File: config.mk
export PLATFORM = asap7
export DESIGN_NAME = ifetch_unit_flat
export DESIGN_NICKNAME = d
export VERILOG_FILES = /design/src/rtl/ifetch_if.sv /design/src/rtl/ifetch_unit.sv /design/src/flat_wrapper.sv
export SDC_FILE = /design/constraint.sdc
export NUM_CORES = 1
export LEC_CHECK = 0
export CAP_MARGIN = 25
export CELL_PAD_IN_SITES_DETAIL_PLACEMENT = 1
export CELL_PAD_IN_SITES_GLOBAL_PLACEMENT = 1
export CORE_ASPECT_RATIO = 0.5
export CORE_MARGIN = 1.2
export CORE_UTILIZATION = 25
export CORNER = BC
export DETAILED_ROUTE_END_ITERATION = 10
export DONT_BUFFER_PORTS = 1
export PLACE_DENSITY_LB_ADDON = 0.2
export SLEW_MARGIN = 15
export SYNTH_ARGS = -nofsm -noshare
export SYNTH_HDL_FRONTEND = slang
export SYNTH_SLANG_ARGS = --single-unit
File: constraint.sdc
# times in ps, capacitances in fF
create_clock -name clk -period 1295 [get_ports clk]
set_input_delay 323.75 -clock clk [delete_from_list [all_inputs] [get_ports clk]]
set_output_delay 323.75 -clock clk [all_outputs]
set_load 10 [all_outputs]
File: src/rtl/ifetch_if.sv
// rtl/ifetch_if.sv - fetch unit bus bundle: instruction memory, redirect, decode-side output
//
// Signals:
//   pc_addr / imem_*            fetch address out, same-cycle memory response in
//   redirect_en / redirect_pc   branch/jump/trap redirect request
//   out_*                       head FIFO entry toward decode (valid/ready handshake)
//   fault_wait                  fetch halted after a fault, waiting for redirect
// Modports: master = fetch unit side, slave = memory/decode/control side.
interface ifetch_if;
    logic [63:0] pc_addr;
    logic [31:0] imem_instr;
    logic        imem_exc_en;
    logic [3:0]  imem_exc_code;
    logic [63:0] imem_exc_val;
    logic        redirect_en;
    logic [63:0] redirect_pc;
    logic        out_valid;
    logic        out_ready;
    logic [63:0] out_pc;
    logic [31:0] out_instr;
    logic        out_exc_en;
    logic [3:0]  out_exc_code;
    logic [63:0] out_exc_val;
    logic        fault_wait;

    modport master (
        output pc_addr,
        input  imem_instr, imem_exc_en, imem_exc_code, imem_exc_val,
        input  redirect_en, redirect_pc,
        output out_valid,
        input  out_ready,
        output out_pc, out_instr, out_exc_en, out_exc_code, out_exc_val,
        output fault_wait
    );

    modport slave (
        input  pc_addr,
        output imem_instr, imem_exc_en, imem_exc_code, imem_exc_val,
        output redirect_en, redirect_pc,
        input  out_valid,
        output out_ready,
        input  out_pc, out_instr, out_exc_en, out_exc_code, out_exc_val,
        input  fault_wait
    );
endinterface

File: src/rtl/ifetch_unit.sv
// rtl/ifetch_unit.sv - instruction fetch unit with 2-entry output FIFO and fault halt
//
// Ports:
//   clk   rising-edge clock
//   rst   asynchronous active-high reset
//   fif   ifetch_if.master (pc_addr, imem_*, redirect_*, out_*, fault_wait)
// Parameters: RESET_PC (PC after reset), NOP_INSTR (instruction shown when no valid entry).
// Build option: IFETCH_MISALIGN_CHECK_EN - misaligned redirect targets raise a fetch
//   exception entry (code 0) instead of being silently aligned down.
module ifetch_unit #(
    parameter logic [63:0] RESET_PC  = 64'h0,
    parameter logic [31:0] NOP_INSTR = 32'h00000013
) (
    input logic       clk,
    input logic       rst,
    ifetch_if.master  fif
);
    typedef enum logic {FETCH, FAULT_WAIT} state_t;

    typedef struct packed {
        logic [63:0] pc;
        logic [31:0] instr;
        logic        exc_en;
        logic [3:0]  exc_code;
        logic [63:0] exc_val;
    } entry_t;

    entry_t      fifo_q [2];
    logic        wr_ptr;
    logic        rd_ptr;
    logic [1:0]  count;
    logic [63:0] pc;
    state_t      state;

    logic        out_valid;
    logic        pop;
    logic        push;
    entry_t      new_entry;
    entry_t      head;

    assign out_valid = (count != 2'd0);
    assign pop       = out_valid && fif.out_ready;
    // A pop in the same cycle frees the slot, so a full FIFO can still accept.
    assign push      = (state == FETCH) && !fif.redirect_en && ((count < 2'd2) || pop);

    always_comb begin
        new_entry          = '0;
        new_entry.pc       = pc;
        new_entry.instr    = fif.imem_exc_en ? NOP_INSTR : fif.imem_instr;
        new_entry.exc_en   = fif.imem_exc_en;
        new_entry.exc_code = fif.imem_exc_code;
        new_entry.exc_val  = fif.imem_exc_val;
    end

    always_ff @(posedge clk or posedge rst) begin
        if (rst) begin
            for (int i = 0; i < 2; i++) fifo_q[i] <= '0;
            wr_ptr <= 1'b0;
            rd_ptr <= 1'b0;
            count  <= 2'd0;
            pc     <= RESET_PC;
            state  <= FETCH;
        end else if (fif.redirect_en) begin
            // Redirect wins over everything: stale entries are dropped outright.
            wr_ptr <= 1'b0;
            rd_ptr <= 1'b0;
            count  <= 2'd0;
            state  <= FETCH;
`ifdef IFETCH_MISALIGN_CHECK_EN
            if (fif.redirect_pc[1:0] != 2'b00) begin
                fifo_q[0] <= '{pc: fif.redirect_pc, instr: NOP_INSTR, exc_en: 1'b1,
                               exc_code: 4'd0, exc_val: fif.redirect_pc};
                wr_ptr    <= 1'b1;
                count     <= 2'd1;
                pc        <= fif.redirect_pc;
                state     <= FAULT_WAIT;
            end else begin
                pc <= fif.redirect_pc;
            end
`else
            pc <= fif.redirect_pc & ~64'h3;
`endif
        end else begin
            if (push) begin
                fifo_q[wr_ptr] <= new_entry;
                wr_ptr         <= ~wr_ptr;
                if (fif.imem_exc_en) begin
                    state <= FAULT_WAIT;
                end else begin
                    pc <= pc + 64'd4;
                end
            end
            if (pop) rd_ptr <= ~rd_ptr;
            case ({push, pop})
                2'b10:   count <= count + 2'd1;
                2'b01:   count <= count - 2'd1;
                default: count <= count;
            endcase
        end
    end

    assign head             = fifo_q[rd_ptr];
    assign fif.pc_addr      = pc;
    assign fif.out_valid    = out_valid;
    assign fif.out_pc       = out_valid ? head.pc       : 64'd0;
    assign fif.out_instr    = out_valid ? head.instr    : NOP_INSTR;
    assign fif.out_exc_en   = out_valid ? head.exc_en   : 1'b0;
    assign fif.out_exc_code = out_valid ? head.exc_code : 4'd0;
    assign fif.out_exc_val  = out_valid ? head.exc_val  : 64'd0;
    assign fif.fault_wait   = (state == FAULT_WAIT);
endmodule
File: src/flat_wrapper.sv
// flat-port wrapper written by rule: the top's interface ports become plain ports
module ifetch_unit_flat 
#(
    parameter logic [63:0] RESET_PC  = 64'h0,
    parameter logic [31:0] NOP_INSTR = 32'h00000013
)
  (clk, rst, fif_pc_addr, fif_imem_instr, fif_imem_exc_en, fif_imem_exc_code, fif_imem_exc_val, fif_redirect_en, fif_redirect_pc, fif_out_valid, fif_out_ready, fif_out_pc, fif_out_instr, fif_out_exc_en, fif_out_exc_code, fif_out_exc_val, fif_fault_wait);
  ifetch_if fif_i ();
  input logic clk;
  input logic rst;
  output wire logic [$bits(fif_i.pc_addr)-1:0] fif_pc_addr;
  input wire logic [$bits(fif_i.imem_instr)-1:0] fif_imem_instr;
  input wire logic [$bits(fif_i.imem_exc_en)-1:0] fif_imem_exc_en;
  input wire logic [$bits(fif_i.imem_exc_code)-1:0] fif_imem_exc_code;
  input wire logic [$bits(fif_i.imem_exc_val)-1:0] fif_imem_exc_val;
  input wire logic [$bits(fif_i.redirect_en)-1:0] fif_redirect_en;
  input wire logic [$bits(fif_i.redirect_pc)-1:0] fif_redirect_pc;
  output wire logic [$bits(fif_i.out_valid)-1:0] fif_out_valid;
  input wire logic [$bits(fif_i.out_ready)-1:0] fif_out_ready;
  output wire logic [$bits(fif_i.out_pc)-1:0] fif_out_pc;
  output wire logic [$bits(fif_i.out_instr)-1:0] fif_out_instr;
  output wire logic [$bits(fif_i.out_exc_en)-1:0] fif_out_exc_en;
  output wire logic [$bits(fif_i.out_exc_code)-1:0] fif_out_exc_code;
  output wire logic [$bits(fif_i.out_exc_val)-1:0] fif_out_exc_val;
  output wire logic [$bits(fif_i.fault_wait)-1:0] fif_fault_wait;
  assign fif_pc_addr = fif_i.pc_addr;
  assign fif_i.imem_instr = fif_imem_instr;
  assign fif_i.imem_exc_en = fif_imem_exc_en;
  assign fif_i.imem_exc_code = fif_imem_exc_code;
  assign fif_i.imem_exc_val = fif_imem_exc_val;
  assign fif_i.redirect_en = fif_redirect_en;
  assign fif_i.redirect_pc = fif_redirect_pc;
  assign fif_out_valid = fif_i.out_valid;
  assign fif_i.out_ready = fif_out_ready;
  assign fif_out_pc = fif_i.out_pc;
  assign fif_out_instr = fif_i.out_instr;
  assign fif_out_exc_en = fif_i.out_exc_en;
  assign fif_out_exc_code = fif_i.out_exc_code;
  assign fif_out_exc_val = fif_i.out_exc_val;
  assign fif_fault_wait = fif_i.fault_wait;
  ifetch_unit #(.RESET_PC(RESET_PC), .NOP_INSTR(NOP_INSTR)) u_core (.clk(clk), .rst(rst), .fif(fif_i));
endmodule
File: asap7_excerpts/config.mk
# Some lines of asap7/config.mk
# A value set with ?= is a default, which the design's own settings replace.
export DONT_USE_CELLS          = *x1p*_ASAP7* *xp*_ASAP7*
export DONT_USE_CELLS          += SDF* ICG*
export IO_PLACER_H             ?= M4
export IO_PLACER_V             ?= M5
export MIN_ROUTING_LAYER       ?= M2
export MIN_CLK_ROUTING_LAYER   ?= M4
export MAX_ROUTING_LAYER       ?= M7
File: asap7_excerpts/tech.lef
# Some lines of asap7/lef/asap7_tech_1x_201209.lef
LAYER M1
  TYPE ROUTING ;
  DIRECTION VERTICAL ;
  PITCH 0.036 ;
  WIDTH 0.018 ;
END M1
LAYER M2
  TYPE ROUTING ;
  DIRECTION HORIZONTAL ;
  WIDTH 0.018 ;
  PITCH 0.045 0.036 ;
END M2
LAYER M3
  TYPE ROUTING ;
  DIRECTION VERTICAL ;
  PITCH 0.036 ;
  WIDTH 0.018 ;
END M3
LAYER M4
  TYPE ROUTING ;
  DIRECTION HORIZONTAL ;
  PITCH 0.048 ;
  WIDTH 0.024 ;
END M4
LAYER M5
  TYPE ROUTING ;
  DIRECTION VERTICAL ;
  PITCH 0.048 ;
  WIDTH 0.024 ;
END M5
LAYER M6
  TYPE ROUTING ;
  DIRECTION HORIZONTAL ;
  PITCH 0.064 ;
  WIDTH 0.032 ;
END M6
LAYER M7
  TYPE ROUTING ;
  DIRECTION VERTICAL ;
  PITCH 0.064 ;
  WIDTH 0.032 ;
  TYPE ROUTING ;
  DIRECTION VERTICAL ;
END M7
# Some lines of asap7/lef/asap7sc7p5t_28_R_1x_220121a.lef
SITE asap7sc7p5t
  CLASS CORE ;
  SIZE 0.054 BY 0.270 ;
END asap7sc7p5t
File: asap7_excerpts/setRC.tcl
# Some lines of asap7/setRC.tcl
# Resistance in kohm and capacitance in fF, per um of wire. Final timing uses extracted values instead.
set_layer_rc -layer M2 -resistance 4.62311E-02 -capacitance 1.84542E-01
set_layer_rc -layer M3 -resistance 3.63251E-02 -capacitance 1.53955E-01
set_layer_rc -layer M4 -resistance 2.03083E-02 -capacitance 1.89434E-01
set_layer_rc -layer M5 -resistance 1.93005E-02 -capacitance 1.71593E-01
set_layer_rc -layer M6 -resistance 1.18619E-02 -capacitance 1.76146E-01
set_layer_rc -layer M7 -resistance 1.25311E-02 -capacitance 1.47030E-01
set_wire_rc -signal -resistance 3.23151E-02 -capacitance 1.73323E-01
set_wire_rc -clock -resistance 5.13971E-02 -capacitance 1.44549E-01
File: asap7_excerpts/cells.lib
/* Excerpt of the cell library that the flow read, with its values unchanged. It holds, for a
   selection of cell families, the type with the most instances after synthesis of the first run. It
   also covers part of the worst setup path after synthesis of the first run. Delay tables are given
   for some arcs of that path, cut to the rows and columns near its slews and loads. All files have
   the units and conditions of the first. Other cells, attributes and tables are omitted. */
/* asap7/lib/NLDM/asap7sc7p5t_AO_RVT_FF_nldm_211120.lib.gz */
library (asap7sc7p5t_AO_RVT_FF_nldm_211120) {
  delay_model : table_lookup;
  capacitive_load_unit (1,ff);
  leakage_power_unit : "1pW";
  time_unit : "1ps";
  voltage_unit : "1V";
  input_threshold_pct_fall : 50;
  input_threshold_pct_rise : 50;
  nom_temperature : 0;
  nom_voltage : 0.77;
  output_threshold_pct_fall : 50;
  output_threshold_pct_rise : 50;
  slew_lower_threshold_pct_fall : 10;
  slew_lower_threshold_pct_rise : 10;
  slew_upper_threshold_pct_fall : 90;
  slew_upper_threshold_pct_rise : 90;
  operating_conditions (PVT_0P77V_0C) {
    process : 1;
    temperature : 0;
    voltage : 0.77;
  }
  lu_table_template (delay_template_7x7_x1) {
    variable_1 : input_net_transition;
    variable_2 : total_output_net_capacitance;
  }
  cell (AO21x1_ASAP7_75t_R) {
    area : 0.08748;
    pin (Y) {
      direction : output;
      function : "(A1 * A2) + (B)";
      timing () {
        related_pin : "A2";
        timing_sense : positive_unate;
        timing_type : combinational;
        cell_rise (delay_template_7x7_x1) {
          index_1 ("5, 10");
          index_2 ("0.72, 1.44, 2.88");
          values ( \
            "12.3905, 14.6609, 18.7278", \
            "13.773, 16.0403, 20.1113" \
          );
        }
      }
    }
    pin (A1) {
      direction : input;
      capacitance : 0.620008;
    }
    pin (A2) {
      direction : input;
      capacitance : 0.634173;
    }
    pin (B) {
      direction : input;
      capacitance : 0.634463;
    }
  }
}
/* asap7/lib/NLDM/asap7sc7p5t_INVBUF_RVT_FF_nldm_220122.lib.gz */
library (asap7sc7p5t_INVBUF_RVT_FF_nldm_211120) {
  cell (BUFx2_ASAP7_75t_R) {
    area : 0.0729;
    leakage_power () {
      value : 86.9786;
    }
    pin (Y) {
      direction : output;
      function : "A";
    }
    pin (A) {
      direction : input;
      capacitance : 0.577042;
    }
  }
  cell (INVx1_ASAP7_75t_R) {
    area : 0.04374;
    leakage_power () {
      value : 32.6162;
    }
    pin (Y) {
      direction : output;
      function : "!A";
    }
    pin (A) {
      direction : input;
      capacitance : 0.683716;
    }
  }
}
/* asap7/lib/NLDM/asap7sc7p5t_OA_RVT_FF_nldm_211120.lib.gz */
library (asap7sc7p5t_OA_RVT_FF_nldm_211120) {
  lu_table_template (delay_template_7x7_x1) {
    variable_1 : input_net_transition;
    variable_2 : total_output_net_capacitance;
  }
  cell (OA21x2_ASAP7_75t_R) {
    area : 0.10206;
    leakage_power () {
      value : 118.393;
    }
    pin (Y) {
      direction : output;
      function : "(A1 * B) + (A2 * B)";
    }
    pin (A1) {
      direction : input;
      capacitance : 0.618357;
    }
    pin (A2) {
      direction : input;
      capacitance : 0.64849;
    }
    pin (B) {
      direction : input;
      capacitance : 0.636321;
    }
  }
  cell (OAI21x1_ASAP7_75t_R) {
    area : 0.11664;
    pin (Y) {
      direction : output;
      function : "(!A1 * !A2) + (!B)";
      timing () {
        related_pin : "A2";
        timing_sense : negative_unate;
        timing_type : combinational;
        cell_fall (delay_template_7x7_x1) {
          index_1 ("10, 20");
          index_2 ("1.44, 2.88, 5.76");
          values ( \
            "8.62288, 11.5487, 17.3292", \
            "10.1542, 13.3661, 19.3591" \
          );
        }
      }
    }
    pin (A1) {
      direction : input;
      capacitance : 1.23921;
    }
    pin (A2) {
      direction : input;
      capacitance : 1.07892;
    }
    pin (B) {
      direction : input;
      capacitance : 1.37889;
    }
  }
}
/* asap7/lib/NLDM/asap7sc7p5t_SIMPLE_RVT_FF_nldm_211120.lib.gz */
library (asap7sc7p5t_SIMPLE_RVT_FF_nldm_250407) {
  lu_table_template (delay_template_7x7) {
    variable_1 : input_net_transition;
    variable_2 : total_output_net_capacitance;
  }
  cell (NAND2x1_ASAP7_75t_R) {
    area : 0.08748;
    cell_leakage_power : 73.0228;
    leakage_power () {
      value : 73.0228;
    }
    pin (Y) {
      direction : output;
      function : "(!A) + (!B)";
    }
    pin (A) {
      direction : input;
      capacitance : 1.07898;
    }
    pin (B) {
      direction : input;
      capacitance : 1.08055;
    }
  }
  cell (OR5x1_ASAP7_75t_R) {
    area : 0.11664;
    pin (Y) {
      direction : output;
      function : "(A) + (B) + (C) + (D) + (E)";
      timing () {
        related_pin : "E";
        timing_sense : positive_unate;
        timing_type : combinational;
        cell_fall (delay_template_7x7) {
          index_1 ("20, 40");
          index_2 ("0.72, 1.44, 2.88");
          values ( \
            "33.7983, 36.968, 42.1233", \
            "36.176, 39.3605, 44.5211" \
          );
        }
      }
    }
    pin (A) {
      direction : input;
      capacitance : 0.56734;
    }
    pin (B) {
      direction : input;
      capacitance : 0.522478;
    }
    pin (C) {
      direction : input;
      capacitance : 0.520474;
    }
    pin (D) {
      direction : input;
      capacitance : 0.52088;
    }
    pin (E) {
      direction : input;
      capacitance : 0.561649;
    }
  }
  cell (XNOR2x2_ASAP7_75t_R) {
    area : 0.16038;
    pin (Y) {
      direction : output;
      function : "(A * B) + (!A * !B)";
      timing () {
        related_pin : "B";
        timing_sense : non_unate;
        timing_type : combinational;
        cell_rise (delay_template_7x7) {
          index_1 ("5, 10, 20");
          index_2 ("1.44, 2.88, 5.76");
          values ( \
            "20.2804, 22.5535, 26.6155", \
            "21.748, 24.0141, 28.081", \
            "24.3823, 26.647, 30.717" \
          );
        }
      }
    }
    pin (A) {
      direction : input;
      capacitance : 1.08224;
    }
    pin (B) {
      direction : input;
      capacitance : 1.01434;
    }
  }
}
/* asap7/lib/NLDM/asap7sc7p5t_SEQ_RVT_FF_nldm_220123.lib */
library (asap7sc7p5t_SEQ_RVT_FF_nldm_220123) {
  cell (DFFASRHQNx1_ASAP7_75t_R) {
    area : 0.37908;
    leakage_power () {
      value : 190.671;
    }
    pin (QN) {
      direction : output;
      function : "IQN";
    }
    pin (CLK) {
      direction : input;
      capacitance : 0.503152;
    }
    pin (D) {
      direction : input;
      capacitance : 0.623429;
    }
    pin (RESETN) {
      direction : input;
      capacitance : 0.802909;
    }
    pin (SETN) {
      direction : input;
      capacitance : 1.16446;
    }
    ff (IQN,IQNN) {
      clear : "!SETN";
      clocked_on : "CLK";
      next_state : "!D";
      preset : "!RESETN";
    }
  }
}
==> Use of the excerpt's cells after synthesis of the first run <==
{ "synth_cell_usage": {"columns": ["cell", "n", "total_area_um2"], "rows": [
  ["DFFASRHQNx1", 393, 148.978],
  ["NAND2x1", 359, 31.405],
  ["OA21x2", 272, 27.760],
  ["INVx1", 239, 10.454],
  ["BUFx2", 222, 16.184],
  ["AO21x1", 107, 9.360],
  ["XNOR2x2", 29, 4.651],
  ["OAI21x1", 16, 1.866],
  ["OR5x1", 15, 1.750],
  ["other types (20)", 553, 58.466],
  ["total", 2205, 310.875]
]} }

==> Worst setup path after synthesis of the first run, arc by arc <==
No wires, ideal clock.
{ "synth_path_start": {"kind": "input to register", "port_arrival_ps": 323.8} }
{ "synth_path_arcs": {"columns": ["cell", "arc", "edges", "input_slew_ps", "fanout", "load_fF", "arc_delay_ps"], "rows": [
  ["BUFx3", "A->Y", "rise->rise", 0.0, 8, 6.98, 15.8],
  ["OAI21x1", "A2->Y", "rise->fall", 17.0, 3, 1.91, 10.7],
  ["BUFx3", "A->Y", "fall->fall", 17.8, 10, 8.48, 22.8],
  ["OR4x1", "B->Y", "fall->fall", 17.3, 2, 1.14, 27.9],
  ["BUFx2", "A->Y", "fall->fall", 12.1, 10, 7.45, 23.7],
  ["OR5x1", "E->Y", "fall->fall", 21.4, 1, 0.92, 34.8],
  ["XNOR2x2", "B->Y", "fall->rise", 12.6, 1, 0.63, 21.2],
  ["AO21x1", "A2->Y", "rise->rise", 6.7, 1, 0.62, 12.6]
]} }
{ "synth_capture": {"arrival_time_ps": 493.3, "required_ps": 1280.3, "slack_ps": 787.0} }

==> metrics.md, run 1 <==
| Metric | Value |
|---|---|
| Status | `complete, no violations` |
| Compound-gate portion of the synthesized area | `0.205` |
| Pre-CTS setup slack | `around 620 ps` |
| Area Growth Syn to Fin | `7.49%` |
| CTS Buf Count | `23` |
| Core footprint | `approximately 1200 µm²` |
| Fmax | `1410 MHz` |
| Clock buffer depth | `3` |
| Fill cells | `6170` |
| Max Transition Viols Final | `0` |
| Final Util | `0.273` |
| Worst path slowest cell | `OA211x2` |
| Critical path class | `reg -> out` |
| Placed instance area | `between 300 and 400 µm²` |
| Adder-Cell Fraction of Synth Area | `0` |
| I/O pin total | `400` |
| Layout net count | `approximately 2.6k` |
| Yosys cell types | `29` |
| Vias in the first global route | `roughly 18k` |
| Final period util | `0.549` |
| Iteration-0 DRC Markers | `about 380` |
| CP required | `slightly below 1000 ps` |
| CP most frequent cell | `BUFx16f` |
| Drt drc | `0` |
| Simple-gate share of the synthesized area | `0.205` |
| RePlAce Congestion | `0.537` |
| VDD IR max | `about 1.4 mV` |
| Ys Warns | `1` |
| Xor-xnor portion of the synthesized cell area | `0.0206` |
| Fin crit period | `between 700 and 800 ps` |
| Diodes inserted | `0` |
| Post-Synthesis Cell Area | `between 300 and 400 µm²` |
| Initial core utilization | `0.254` |
| Post-synthesis sequential area ratio | `0.479` |
| Pin count of the biggest net entering global routing | `129` |
| Top FF cell, synth | `DFFASRHQNx1` |
| Critical Path Stages | `5` |
| Largest family of logic cells by synthesized area | `compound AO/OA/AOI/OAI gates` |
| Die height | `roughly 27 µm` |
| WL/cell | `3.23 µm` |
| Largest delay contributor family on the critical path | `buffers and inverters` |
| Slew headroom | `0.0510` |
| Final setup fails | `0` |
| M2 Routed Length | `about 3.3 mm` |
| Arrival time at the worst endpoint | `between 300 and 400 ps` |
| Syn_area_per_cell | `0.141 µm²` |
| CTS tree | `built` |
| RSZ-0062 raised after global routing | `no` |
| Leakage | `167 nW` |
| Setup TNS | `0 ps` |
| Yosys reg bits | `roughly 390` |
| Antenna Violating Nets Remaining | `0` |
| Worst-path fanout max | `78` |
| Total Wirelength | `8.58 mm` |
| Share of post-route cells with drive strength above 1 | `0.312` |
| CP startpoint kind | `register` |
| Via count | `~20k` |
| Post-route cell area | `approximately 330 µm²` |
| Cell count of the worst reg-to-reg path | `8` |
| Root Driver | `BUFx16f` |
| Setup ws final | `584 ps` |
| WL M4 | `502 µm` |
| Clock skew | `just over 7 ps` |
| Vias per cell | `7.55` |
| Pwr Density | `5430 nW/µm²` |
| Syn Inst Count | `between 2k and 2.5k` |
| Maxcap violations | `0` |
| Die width | `52.3 µm` |
| Clock net sink count | `393` |
| Worst Max-Slew Pin Slew | `between 300 and 400 ps` |
| # resized after CTS | `0` |
| WP buf/inv | `3` |
| Register area | `149 µm²` |
| Site Rows | `91` |
| Die area | `around 1400 µm²` |
| Min-delay worst type | `reg -> reg` |
| Worst-path clk slew | `17 ps` |
| First-pass GRT wire length | `between 10 and 15 mm` |
| Hold-fix buffers, CTS | `0` |
| M3 wire len | `approximately 4 mm` |
| Worst-path cell chain | `NAND2x2 > BUFx6f > BUFx16f > BUFx16f > OA211x2` |
| Gr ovfl total | `0` |
| Hold Vio Cnt, Final | `0` |
| Post-CTS setup buffer count | `0` |
| H-tree levels | `1` |
| Worst setup EP type | `output port` |
| IO buf count | `0` |
| DP Wirelength | `approximately 5.6 mm` |
| Share of flip-flops with an asynchronous set or reset | `1.00` |
| Clk Latency, worst-skew pair | `approximately 69 ps` |
| Area of the multi-input gates | `about 130 µm²` |
| GR Util All Layers | `0.0700` |
| TritonRoute pass-1 iters | `4` |
| Crit-path max cell delay | `approximately 67 ps` |
| WHS Path Cells | `2` |
synthesized netlist by cell type (all sizes together) (39+ instances only):
cell type,count,area (µm²)
INV,239,10.5
OA21,272,27.8
XNOR2,39,6.40
OA211,162,18.9
OR2,82,7.17
OR4,42,4.32
AO21,107,9.36
DFFASRHQN,393,149
NAND2,359,31.4
OR3,48,4.20
AND2,119,10.4
BUF,235,17.5
tightest hold or removal path, stage by stage (launching register included):
cell         delay, ps
DFFASRHQNx1         39
INVx1                7
AO21x1              15
cell usage in the layout, fill, tap and decap left out, types with 3 or more instances in the layout:
| cell type | synthesis | final |
|---|---|---|
| NAND2x1 | 359 | 358 |
| OA211x2 | 162 | 162 |
| OAI21x1 | 16 | 16 |
| BUFx2 | 222 | 7 |
| TIEHIx1 | 1 | 393 |
| BUFx24 | 0 | 20 |
| TIELOx1 | 1 | 4 |
| NOR2x1 | 35 | 35 |
| OA21x2 | 272 | 272 |
| INVx1 | 239 | 237 |
| BUFx12 | 0 | 3 |
| OR5x1 | 15 | 15 |
| INVx3 | 0 | 3 |
| BUFx16f | 0 | 11 |
| DFFASRHQNx1 | 393 | 393 |
| AND2x2 | 119 | 119 |
| OR2x2 | 82 | 82 |
| XNOR2x1 | 10 | 10 |
| BUFx3 | 10 | 7 |
| AO21x1 | 107 | 107 |
| AO31x2 | 22 | 22 |
| OR3x1 | 48 | 46 |
| AND3x1 | 8 | 8 |
| XNOR2x2 | 29 | 29 |
| OR4x1 | 40 | 40 |
| BUFx6f | 2 | 9 |
final cells by class:
| cell class | instances | share of cell area |
|---|---|---|
| repair buffers | 25 | 0.0141 |
| clock inverters | 5 | 0.00196 |
| tie cells | 397 | 0.0520 |
| multi-input cells | 1336 | 0.402 |
| flip-flops and latches | 393 | 0.446 |
| inverters | 239 | 0.0314 |
| clock buffers | 34 | 0.0330 |
| well taps | 228 | 0.0199 |
stage by stage:
step / hold slack, ps / cells / total power [mW]
2_1_floorplan: 46.1 / 2600 / 1.36
3_3_place_gp: 47.3 / 2609 / 1.39
3_5_place_dp: 47.4 / 2610 / 1.39
4_1_cts: 46.5 / 2649 / 1.83
5_1_grt: 48.9 / 2657 / 1.88
6_report: 47.7 / 2657 / 1.81
registers in the layout (all words and copies together), names as in the netlist:
| signal | flops |
|---|---|
| u_core.rd_ptr | 1 |
| u_core.fif.pc_addr | 62 |
| u_core.fifo_q | 326 |
| u_core.fif.fault_wait | 1 |
| u_core.count | 2 |
| u_core.wr_ptr | 1 |
routing by layer:
layer / track usage / part of all wire
M5: 0.0354 / 0.096
M7: 0 / 0
M3: 0.141 / 0.47
M2: 0.146 / 0.38
M6: 0 / 0
M4: 0.0214 / 0.059
cells by family (layout without fill, tap and decap cells):
| logic type | after synthesis | after routing |
|---|---|---|
| AO/OA/AOI/OAI | 584 | 584 |
| XOR/XNOR | 39 | 39 |
| buffers and inverters | 474 | 303 |
| flip-flops | 393 | 393 |
| other | 2 | 397 |
| AND/OR/NAND/NOR | 713 | 713 |
power breakdown:
part	leakage, nW	total (mW)	internal [mW]	switching (mW)
registers	46.9	0.709	0.623	0.0850
clock network	11.6	0.431	0.254	0.177
logic	109	0.673	0.258	0.415
total	167	1.81	1.14	0.677
path summary, 6_finish.rpt:
path                                   start                  end  slack [ps]
setup / recovery             u_core.count[0]  fif_out_exc_val[23]         584
max in group asynchronous                rst    u_core.fifo_q[24]         849
hold reg to reg            u_core.fifo_q[90]    u_core.fifo_q[90]          48
setup reg to reg             u_core.count[1]    u_core.fifo_q[80]         851
hold / removal             u_core.fifo_q[90]    u_core.fifo_q[90]          48
min in group asynchronous                rst   u_core.fifo_q[225]         254
(Power assumes the default switching activity.)
==> run 2, diff against run 1 <==
Settings changed: ABC_AREA set to 1.
Clock period 1295 ps to 725 ps, I/O delays scaled along.
==> run 2 against run 1 <==
Net effect:
- total power rose to 2.6 times the previous value
- sequential power rose by 120%
- area after synthesis rose by 0.95%
- worst hold slack worse by 8.5 ps
- non-clock buffer count grew 2
- clock power increased by 71%
- first-iteration DRC count decreased by 5.6%
- worst setup slack worse by 450 ps
- sequential cell count did not move
- critical endpoint is now fif_out_pc[20]
- largest cell class unchanged
==> metrics.md, run 2 <==
| Metric | Value |
|---|---|
| First-pass GRT wire length | `13.3 mm (+8.6%)` |
| Clock buffer depth | `3 (unchanged)` |
| Total Wirelength | `9.38 mm (+9.4%)` |
| GR M4 Demand/Resource | `0.0202 (-0.00115)` |
| Max Transition Viols Final | `0 (unchanged)` |
| Most used standard cell by instance count after synthesis | `AO21x1` |
| Drt drc | `0 (unchanged)` |
| Antenna Violating Nets Remaining | `0 (unchanged)` |
| TritonRoute pass-1 iters | `4 (unchanged)` |
| Pin count of the biggest net entering global routing | `120 (-7.0%)` |
| Status | `complete, no violations` |
| GR Util All Layers | `0.0755 (+0.00550)` |
| Clock net sink count | `393 (unchanged)` |
| Hold-fix buffers, CTS | `0 (unchanged)` |
| Worst-path clk slew | `17 ps (about the same)` |
| R2R Setup Slk | `377 ps (-474 ps)` |
| Critical Path Stages | `3 (-2)` |
| Worst setup EP type | `output port` |
| Syn_area_per_cell | `0.142 µm² (+1.0%)` |
| Post-CTS setup buffer count | `0 (unchanged)` |
| Placed instance area | `326 µm² (+1.9%)` |
| Final period util | `0.813` |
| Area Growth Syn to Fin | `7.94%` |
| Sw Share | `0.474 (+0.101)` |
| Fin crit period | `~590 ps` |
| Combinational share of power | `0.511 (+0.140)` |
| Vias in the first global route | `18.8k (+2.5%)` |
| Largest cells by area after synthesis | `DFFASRHQNx1 (47%), AO21x1 (12%), NOR2x1 (11%)` |
| Register area | `149 µm² (unchanged)` |
| RSZ-0062 raised after global routing | `no` |
| Psw | `2.21 mW (+230%)` |
| Final setup fails | `0 (unchanged)` |
| Min-delay worst type | `reg -> reg` |
| Site Rows | `92 (+1.1%)` |
| CP startpoint kind | `register` |
| Critical path class | `reg -> out` |
| Leakage | `141 nW (-16%)` |
| Most frequent cells in the layout | `AO21x1 (420), DFFASRHQNx1 (393), TIEHIx1 (393)` |
| WL/cell | `3.44 µm (+6.4%)` |
| Commonest non-fill, non-tap cell in the layout | `AO21x1` |
| Arrival time at the worst endpoint | `408 ps (+22 ps)` |
| Hold EP | `u_core.fifo_q[234]` |
| Via count | `20.8k (+3.9%)` |
| Adder-Cell Fraction of Synth Area | `0 (unchanged)` |
| CTS tree | `built` |
| Maxcap violations | `0 (unchanged)` |
| CP required | `544 ps (-427 ps)` |
| CP most frequent cell | `BUFx6f` |
| M3 Use GR | `0.152 (+0.0111)` |
| Cell count of the worst reg-to-reg path | `7 (-1)` |
| Post-synthesis sequential area ratio | `0.475 (-0.00452)` |
| Share of flip-flops with an asynchronous set or reset | `1.00 (unchanged)` |
| Core footprint | `1240 µm² (+1.6%)` |
| Xor-xnor portion of the synthesized cell area | `0.0124 (-0.00818)` |
| IO buf count | `0 (unchanged)` |
| Die width | `52.5 µm (+0.45%)` |
| Worst-path fanout max | `84 (+7.7%)` |
| M2 usage | `0.160 (+0.0144)` |
| RePlAce Congestion | `0.551 (+2.6%)` |
| Max FFs per register | `326 (unchanged)` |
| Clock network power share | `0.158 (-0.080)` |
| Worst path slowest cell | `AOI21x1` |
| Root Driver | `BUFx16f` |
| Top Usage Layer GRT | `M2` |
| Largest delay contributor family on the critical path | `buffers and inverters` |
| Worst Max-Slew Pin Slew | `255 ps (-49.1 ps)` |
| Diodes inserted | `0 (unchanged)` |
| Yosys cell types | `32 (+10%)` |
| Sequential share of power | `0.331 (-0.060)` |
| Commonest cells in the netlist | `AO21x1 (420), DFFASRHQNx1 (393), NOR2x1 (390), BUFx2 (176)` |
| Hold Vio Cnt, Final | `0 (unchanged)` |
| Iteration-0 DRC Markers | `354 (-5.6%)` |
| I/O pin total | `400 (unchanged)` |
| Ys Warns | `1 (unchanged)` |
| Fmax | `between 1500 and 2000 MHz` |
| Vias per cell | `7.63 (+1.1%)` |
| Top FF cell, synth | `DFFASRHQNx1` |
| Area share of the largest cell type after synthesis | `0.475 (-0.00452)` |
| Hold path startpoint | `u_core.fifo_q[234]` |
| Post-route cell area | `339 µm² (+1.4%)` |
| Reg2Reg Capture Point | `u_core.count[1]` |
| Layout net count | `2608 (+0.93%)` |
| WHS Path Cells | `1 (-1)` |
| VDD IR max | `2.91 mV (+110%)` |
| Fill cells | `6254 (+1.4%)` |
| Clock skew | `7.60 ps (+0.382 ps)` |
| WP buf/inv | `2 (-1)` |
| Initial core utilization | `0.252 (-0.00174)` |
| Simple-gate share of the synthesized area | `0.171 (-0.0341)` |
| Die area | `1440 µm² (+0.89%)` |
| Final Util | `0.272 (-0.000745)` |
| Die height | `27.5 µm (+0.43%)` |
| Yosys reg bits | `393 (unchanged)` |
| Internal | `2.44 mW (+120%)` |
| # resized after CTS | `0 (unchanged)` |
| DP Wirelength | `6.49 mm (+17%)` |
| Clk Latency, worst-skew pair | `69 ps (about the same)` |
| Setup TNS | `0 ps (unchanged)` |
| Leading area contributor after synthesis | `DFFASRHQNx1` |
| Worst reg2reg startpoint | `u_core.count[0]` |
| Worst-path cell chain | `BUFx6f > BUFx6f > AOI21x1` |
| Gr ovfl total | `0 (unchanged)` |
| Pwr Density | `13700 nW/µm² (+150%)` |
| Share of post-route cells with drive strength above 1 | `0.0926 (-0.220)` |
| CTS Buf Count | `21 (-8.7%)` |
| Reg with most FFs | `u_core.fifo_q` |
| Largest family of logic cells by synthesized area | `compound AO/OA/AOI/OAI gates` |
| Slew headroom | `0.204 (+0.153)` |
| Post-Synthesis Cell Area | `314 µm² (+0.95%)` |
| H-tree levels | `1 (unchanged)` |
| Compound-gate portion of the synthesized area | `0.268 (+0.0633)` |
| Crit-path max cell delay | `72 ps (+5 ps)` |
| Syn Inst Count | `2203 (-0.091%)` |
| Area of the multi-input gates | `142 µm² (+5.7%)` |
run 2: layer usage:
metal / routed length, µm / part of all wire
M7: 0 / 0
M4: 531 / 0.057
M5: 870 / 0.093
M2: 3530 / 0.38
M6: 2 / 0.00021
M3: 4450 / 0.47
run 2: power groups by stage:
stage	sequential [mW]	combinational, mW	clock [mW]
floorplan	1.54	2.20	0
global placement	1.56	2.38	0
detailed placement	1.56	2.38	0
CTS	1.54	2.39	0.749
global route	1.56	2.48	0.774
finish	1.54	2.38	0.735
run 2: worst max path at each step:
stage,slack (ps),from,end
final,135,u_core.rd_ptr,fif_out_pc[20]
after global routing,117,u_core.rd_ptr,fif_out_pc[20]
after CTS,161,u_core.rd_ptr,fif_out_pc[20]
after detailed placement,210,fif_redirect_en,u_core.fifo_q[260]
after global placement,202,fif_redirect_en,u_core.fifo_q[264]
after floorplan,170,rst,u_core.count[0]
run 2: cells by family after synthesis:
logic type | count (synthesis)
compound gates | 819
simple gates | 595
flops | 393
buf+inv | 370
xor+xnor | 24
other cells | 2
run 2: per-stage QoR:
step	worst slack (ps)	hold slack [ps]	power [mW]	std cells
floorplan	170	37.4	3.74	2598
global placement	202	38.8	3.94	2688
detailed placement	210	39.1	3.94	2688
CTS	161	39.5	4.68	2724
global route	117	39.9	4.81	2730
finish	135	39.1	4.65	2730
run 2: cell type report:
cell class | instances | share of cell area
sequential | 393 | 0.440
multi-input combinational | 1438 | 0.419
tie | 397 | 0.0513
clock buffer | 31 | 0.0304
tap | 278 | 0.0239
inverter | 161 | 0.0216
timing repair buffer | 27 | 0.0125
clock inverter | 5 | 0.00151
run 2: worst reg2reg max path: cells and delay by family, from the launching register on:
kind / cells / stage delay, ps
AOI/OAI and AO/OA: 1 / 8
xor gates and xnor gates: 2 / 49
buffers and inverters: 1 / 69
DFF: 1 / 54
and+or+nand+nor: 3 / 155
